--- config.mk ---
export PLATFORM = ihp-sg13g2
export DESIGN_NAME = spi_master_shifter
export DESIGN_NICKNAME = d
export VERILOG_FILES = /design/src/rtl/spi_master_shifter.sv
export SDC_FILE = /design/constraint.sdc
export NUM_CORES = 1
export LEC_CHECK = 0
export BUFFER_PORTS_ARGS = -buffer_cell sg13g2_buf_2
export CAP_MARGIN = 20
export CORE_MARGIN = 20
export CORE_UTILIZATION = 52
export CTS_BUF_LIST = sg13g2_buf_8
export DETAILED_ROUTE_END_ITERATION = 7
export PLACE_DENSITY_LB_ADDON = 0.1
export SLEW_MARGIN = 40
export SYNTH_ARGS = -nofsm -noshare
export SYNTH_HDL_FRONTEND = slang
export SYNTH_SLANG_ARGS = --single-unit
--- constraint.sdc ---
create_clock -name clk -period 1 [get_ports clk]
set_clock_uncertainty 0.15 [all_clocks]
set_input_delay 0.15 -clock clk [delete_from_list [all_inputs] [get_ports clk]]
set_output_delay 0.15 -clock clk [all_outputs]
set_load 0.01 [all_outputs]
--- src/rtl/spi_master_shifter.sv ---
// -----------------------------------------------------------------------------
// spi_master_shifter
//
// SPI mode-0 (CPOL=0, CPHA=0) master shift engine. The half-bit time base is
// the single-cycle slow_clk_en tick from the upstream SPI clock divider. One
// word is shifted out MSB-first on mosi while one word is captured from miso.
// The captured word is presented on rx_data together with a one-cycle done
// pulse.
//
// Ports
//   clk          in   system clock, rising edge
//   reset        in   asynchronous reset, active low
//   slow_clk_en  in   half-bit tick (one clk wide)
//   start        in   transfer request, honoured only while idle
//   tx_data      in   word to transmit, latched when start is accepted
//   miso         in   serial data from the slave (already clk-synchronous)
//   sclk         out  SPI clock, idles low
//   mosi         out  serial data to the slave
//   cs_n         out  slave select, active low
//   busy         out  high from start acceptance until done
//   done         out  one-cycle end-of-transfer pulse
//   rx_data      out  last captured word, held until the next done
// -----------------------------------------------------------------------------
module spi_master_shifter #(
    parameter int DATA_W = 16
) (
    input  logic              clk,
    input  logic              reset,
    input  logic              slow_clk_en,
    input  logic              start,
    input  logic [DATA_W-1:0] tx_data,
    input  logic              miso,
    output logic              sclk,
    output logic              mosi,
    output logic              cs_n,
    output logic              busy,
    output logic              done,
    output logic [DATA_W-1:0] rx_data
);

    typedef enum logic [1:0] {
        ST_IDLE  = 2'd0,
        ST_SETUP = 2'd1,
        ST_XFER  = 2'd2,
        ST_HOLD  = 2'd3
    } state_t;

    // Index of the final SCLK edge (a falling edge) within XFER, counted from 0.
    localparam logic [5:0] LAST_EDGE = 6'(2 * DATA_W - 1);

    state_t            state_q;
    logic [DATA_W-1:0] tx_sr_q;
    logic [DATA_W-1:0] rx_sr_q;
    logic [5:0]        edge_cnt_q;
    logic              sclk_q;
    logic              mosi_q;
    logic              cs_n_q;
    logic              busy_q;
    logic              done_q;
    logic [DATA_W-1:0] rx_data_q;

    logic [DATA_W-1:0] tx_sr_d;
    logic [DATA_W-1:0] rx_sr_d;
    logic [5:0]        edge_cnt_d;
    logic              last_edge_s;

    // Next values of the shift registers and edge counter for a shifting tick.
    always_comb begin
        tx_sr_d     = {tx_sr_q[DATA_W-2:0], 1'b0};
        rx_sr_d     = {rx_sr_q[DATA_W-2:0], miso};
        edge_cnt_d  = edge_cnt_q + 6'd1;
        last_edge_s = (edge_cnt_q == LAST_EDGE);
    end

    // Transfer FSM with all outputs registered.
    always_ff @(posedge clk or negedge reset) begin
        if (!reset) begin
            state_q    <= ST_IDLE;
            tx_sr_q    <= '0;
            rx_sr_q    <= '0;
            edge_cnt_q <= 6'd0;
            sclk_q     <= 1'b0;
            mosi_q     <= 1'b0;
            cs_n_q     <= 1'b1;
            busy_q     <= 1'b0;
            done_q     <= 1'b0;
            rx_data_q  <= '0;
        end else begin
            done_q <= 1'b0;
            case (state_q)
                ST_IDLE: begin
                    sclk_q <= 1'b0;
                    // A tick coinciding with acceptance is deliberately not
                    // consumed: SETUP waits for the next one.
                    if (start) begin
                        tx_sr_q    <= tx_data;
                        rx_sr_q    <= '0;
                        edge_cnt_q <= 6'd0;
                        mosi_q     <= tx_data[DATA_W-1];
                        cs_n_q     <= 1'b0;
                        busy_q     <= 1'b1;
                        state_q    <= ST_SETUP;
                    end else begin
                        cs_n_q <= 1'b1;
                        busy_q <= 1'b0;
                    end
                end
                ST_SETUP: begin
                    // One half-bit of cs_n-to-SCLK setup.
                    if (slow_clk_en) begin
                        state_q <= ST_XFER;
                    end else begin
                        state_q <= ST_SETUP;
                    end
                end
                ST_XFER: begin
                    if (slow_clk_en) begin
                        sclk_q     <= ~sclk_q;
                        edge_cnt_q <= edge_cnt_d;
                        if (!sclk_q) begin
                            // Rising edge: capture miso.
                            rx_sr_q <= rx_sr_d;
                        end else begin
                            // Falling edge: present the next bit.
                            tx_sr_q <= tx_sr_d;
                            mosi_q  <= tx_sr_q[DATA_W-2];
                        end
                        if (last_edge_s) begin
                            state_q <= ST_HOLD;
                        end else begin
                            state_q <= ST_XFER;
                        end
                    end else begin
                        state_q <= ST_XFER;
                    end
                end
                ST_HOLD: begin
                    if (slow_clk_en) begin
                        cs_n_q    <= 1'b1;
                        rx_data_q <= rx_sr_q;
                        done_q    <= 1'b1;
                        busy_q    <= 1'b0;
                        state_q   <= ST_IDLE;
                    end else begin
                        state_q <= ST_HOLD;
                    end
                end
                default: begin
                    state_q <= ST_IDLE;
                    sclk_q  <= 1'b0;
                    cs_n_q  <= 1'b1;
                    busy_q  <= 1'b0;
                end
            endcase
        end
    end

    assign sclk    = sclk_q;
    assign mosi    = mosi_q;
    assign cs_n    = cs_n_q;
    assign busy    = busy_q;
    assign done    = done_q;
    assign rx_data = rx_data_q;

endmodule
==> metrics.log <==
INFO  metric run_status = finished, violations left
INFO  metric failed_checks = fanout limit, setup timing
INFO  metric crit_path_max_incr_delay = 0.20 ns
INFO  metric placement.cell_area = 0.005726 mm²
INFO  metric detailedRoute.firstIterationViolations = ~120
INFO  metric postSynthRegisterBits = 60
INFO  metric r2r_setup_slack = -0.04 ns
INFO  metric chipHeight = 137.2 µm
INFO  metric dieWidth = about 140 µm
INFO  metric cts_root_buf = sg13g2_buf_8
INFO  metric worst_ep_arrival_time = 1.00 ns
INFO  metric syn-mean-instance-area = between 15 and 20 µm²
INFO  metric period_needed = 1.042 ns
INFO  metric power.ir.vdd_worst = 11.78 mV
INFO  metric grt_remaining_overflow = 0
INFO  metric critical_path.top_delay_family = multiplexers
INFO  metric dp_hpwl = slightly above 6000 µm
INFO  metric cts_buffer_depth = 2
INFO  metric initial_util = a little over half
INFO  metric clk_transition_reported_paths = 0.03 ns
INFO  metric drt_first_pass_iters = 4
INFO  metric finalWorstSetupSlack = -0.04248 ns
INFO  metric post-layout-total-power = 9.804 mW
INFO  metric vias_cell = 5.820
INFO  metric critical_path.endpoint_type = flip-flop
INFO  metric final_area = 0.006468 mm²
INFO  metric fin_nets = roughly 370
INFO  metric worstPathMaxFanout = 8
INFO  metric ys_seq_area_share = 59.78%
INFO  metric grt_pass1_wl = 13680 µm
INFO  metric drt.antenna.violating_nets = 0
INFO  metric gp_routability_congestion = 0.5068
INFO  metric all_layer_gr_usage = under 10%
INFO  metric timing.reg2reg.worst_path_depth = 4
INFO  metric clock_sinks = 60
INFO  metric timing.setup.critical_path_class = reg -> reg
INFO  metric core_region_area = 0.009163 mm²
INFO  metric setup_violations = 31
INFO  metric area_delta_synth_final = 31.55%
INFO  metric tritoncts.num_buffers = 17
INFO  metric cts_tree = done
INFO  metric numPortBuffers = just over 40
INFO  metric maximum_number_of_pins_on_one_net_before_global_route_repair = 17
INFO  metric timing.final.crit_share = 104.2%
INFO  metric placementRows = 25
INFO  metric synth.cell_area = just under 0.005 mm²
INFO  metric io_pins = 42
INFO  metric netlist-cell-type-count = 28
INFO  metric hold_violations = 0
INFO  metric max_cap_viol_count = 0
INFO  metric start_kind = flip-flop
INFO  metric critPathSlowestCell = sg13g2_dfrbpq_2
INFO  metric timing_worst_slew_pin_value = 0.1733 ns
INFO  metric crit_chain = nor2b_2 > buf_8 > mux2_1 > mux2_1
INFO  metric antenna-diode-count = 0
INFO  metric cells_after_synthesis = 249
INFO  metric hold_path.class = in -> async
INFO  metric power.density_cell_area = 1516 mW/mm²
INFO  metric yosysWarningCount = 1
INFO  metric cp_common_cell = sg13g2_mux2_1
INFO  metric max_slew_margin = between 90 and 100%
INFO  metric total_number_of_h_tree_levels = 4
INFO  metric clock.fmax = ~960 MHz
INFO  metric rsz_0062_raised_after_global_routing = yes
INFO  metric pins_over_their_fanout_limit = 1
INFO  metric critical_path.reg2reg.endpoint = tx_sr_q[2]$_DFFE_PN0P_
INFO  metric critical_path_cell_count = 4
INFO  metric tap-cell-count = 0
INFO  metric critPathBufInv = 1
INFO  metric leakage = between 200 and 250 nW
INFO  metric insertion_delay = 0.22 ns
INFO  metric remaining_drc_errors = 0
INFO  metric antenna_violations_before_repair = 0
INFO  metric worstSetupEndpoint = tx_sr_q[2]$_DFFE_PN0P_
INFO  metric critical_path.startpoint = state_q[1]$_DFFE_PN0P_
INFO  metric preCtsSetupSlack = -0.07432 ns
INFO  metric first_global_vias = 2277
INFO  metric timing_max_transition_violations_final = 0
INFO  metric reg2reg_from = state_q[1]$_DFFE_PN0P_
INFO  metric route.detailed.wl_per_inst = 23.58 µm
INFO  metric worstPathRequired = 0.95 ns
INFO  metric die_area = 0.01883 mm²
INFO  metric fraction_of_layout_instances_using_a_drive_strength_above_1 = 28.73%
INFO  metric total_number_of_vias = 2066
INFO  metric worst_hold_slack = 0.03507 ns
INFO  metric fill_cells = 421
INFO  metric synthesis.nets = 270
INFO  metric totalWireLength = 8372 µm
==> worst min-delay path by stage <==
stage,startpoint,cells past startpoint,end
after floorplan,reset,0,busy$_DFFE_PN0P_
after global placement,rx_data[15]$_DFFE_PN0P_,2,rx_data[15]$_DFFE_PN0P_
after detailed placement,rx_data[7]$_DFFE_PN0P_,2,rx_data[7]$_DFFE_PN0P_
after CTS,reset,1,rx_data[11]$_DFFE_PN0P_
after global routing,reset,1,rx_data[11]$_DFFE_PN0P_
final,reset,1,cs_n$_DFFE_PN1P_
==> power by group <==
group          internal, mW  switching [mW]  total [mW]
Sequential             4.70           0.337        5.04
Clock                  1.24           0.663        1.91
Combinational          1.63            1.23        2.86
Total                  7.58            2.23        9.80
==> logic make-up after synthesis <==
| kind of cell | count (synthesis) | share of synthesized area [%] |
|---|---|---|
| mux | 31 | 11.44 |
| buf+inv | 43 | 6.531 |
| xor+xnor | 1 | 0.2952 |
| flops | 60 | 59.78 |
| simple gates | 63 | 11.77 |
| compound gates | 51 | 10.18 |
==> layer usage <==
| metal | GRT usage [%] | wire [µm] |
|---|---|---|
| Metal5 | 0 | 0 |
| Metal4 | 0 | 86 |
| Metal3 | 9.880 | 3677 |
| Metal2 | 17.07 | 4609 |
==> Yosys cell counts (all sizes together) <==
library cell  number  area share (%)
inv               27             3.0
mux2              31              11
buf               16             3.5
nand2             20             3.0
nor3               3            0.55
nand4              3            0.66
o21ai             39             7.2
nand3             20             3.7
and4               1            0.30
a221oi             4             1.2
or4                1            0.30
xnor2              1            0.30
nor2b              3            0.63
nor2               3            0.44
a21oi              6             1.3
dfrbpq            60              60
or3                3            0.77
a21o               1            0.26
nor4               1            0.22
a22oi              1            0.22
nand3b             3            0.77
nand2b             1            0.30
and2               1            0.18
==> metrics by stage <==
| step | setup TNS (ns) | utilization, % | std cells |
|---|---|---|---|
| 6_report | -0.6441 | 70.59 | 355 |
| 5_1_grt | -2.441 | 70.59 | 355 |
| 4_1_cts | -0.1678 | 68.55 | 351 |
| 3_5_place_dp | -2.022 | 62.50 | 321 |
| 3_3_place_gp | -1.654 | 62.50 | 321 |
| 2_1_floorplan | -1.791 | - | 249 |
==> repair_timing <==
action | in CTS | in global routing
pin swaps | 5 | 7
resized for setup | 10 | 16
hold endpoints to repair | 2 | 0
setup buffers | 7 | 4
hold buffers | 2 | 0
endpoints found under the setup margin | 40 | 57
==> state kept, by name (all words and copies together), names as in the netlist <==
register and count:
rx_data 16, rx_sr_q 16, state_q 2, sclk 1, tx_sr_q 15, mosi 1
edge_cnt_q 6, cs_n 1, busy 1, done 1
==> placed cells by master (no fill, tap or decap), types with 4 or more instances in the layout <==
| master | Yosys | routed |
|---|---|---|
| sg13g2_buf_1 | 6 | 25 |
| sg13g2_a21oi_1 | 4 | 4 |
| sg13g2_buf_8 | 2 | 36 |
| sg13g2_o21ai_1 | 39 | 39 |
| sg13g2_buf_2 | 6 | 50 |
| sg13g2_mux2_1 | 31 | 31 |
| sg13g2_nand2_1 | 20 | 19 |
| sg13g2_nand3_1 | 20 | 20 |
| sg13g2_inv_1 | 27 | 30 |
| sg13g2_a221oi_1 | 4 | 4 |
| sg13g2_dfrbpq_1 | 60 | 57 |
==> area by class of cell <==
cell class	count	area [µm²]	share of cell area (%)
Sequential cell	60	2945	45.53
Multi-Input combinational cell	146	1671	25.83
Timing Repair Buffer	101	1281	19.80
Clock buffer	17	401.0	6.199
Inverter	27	148.8	2.300
Clock inverter	4	21.77	0.3366
Note: power is estimated with default switching activity, not from simulation.
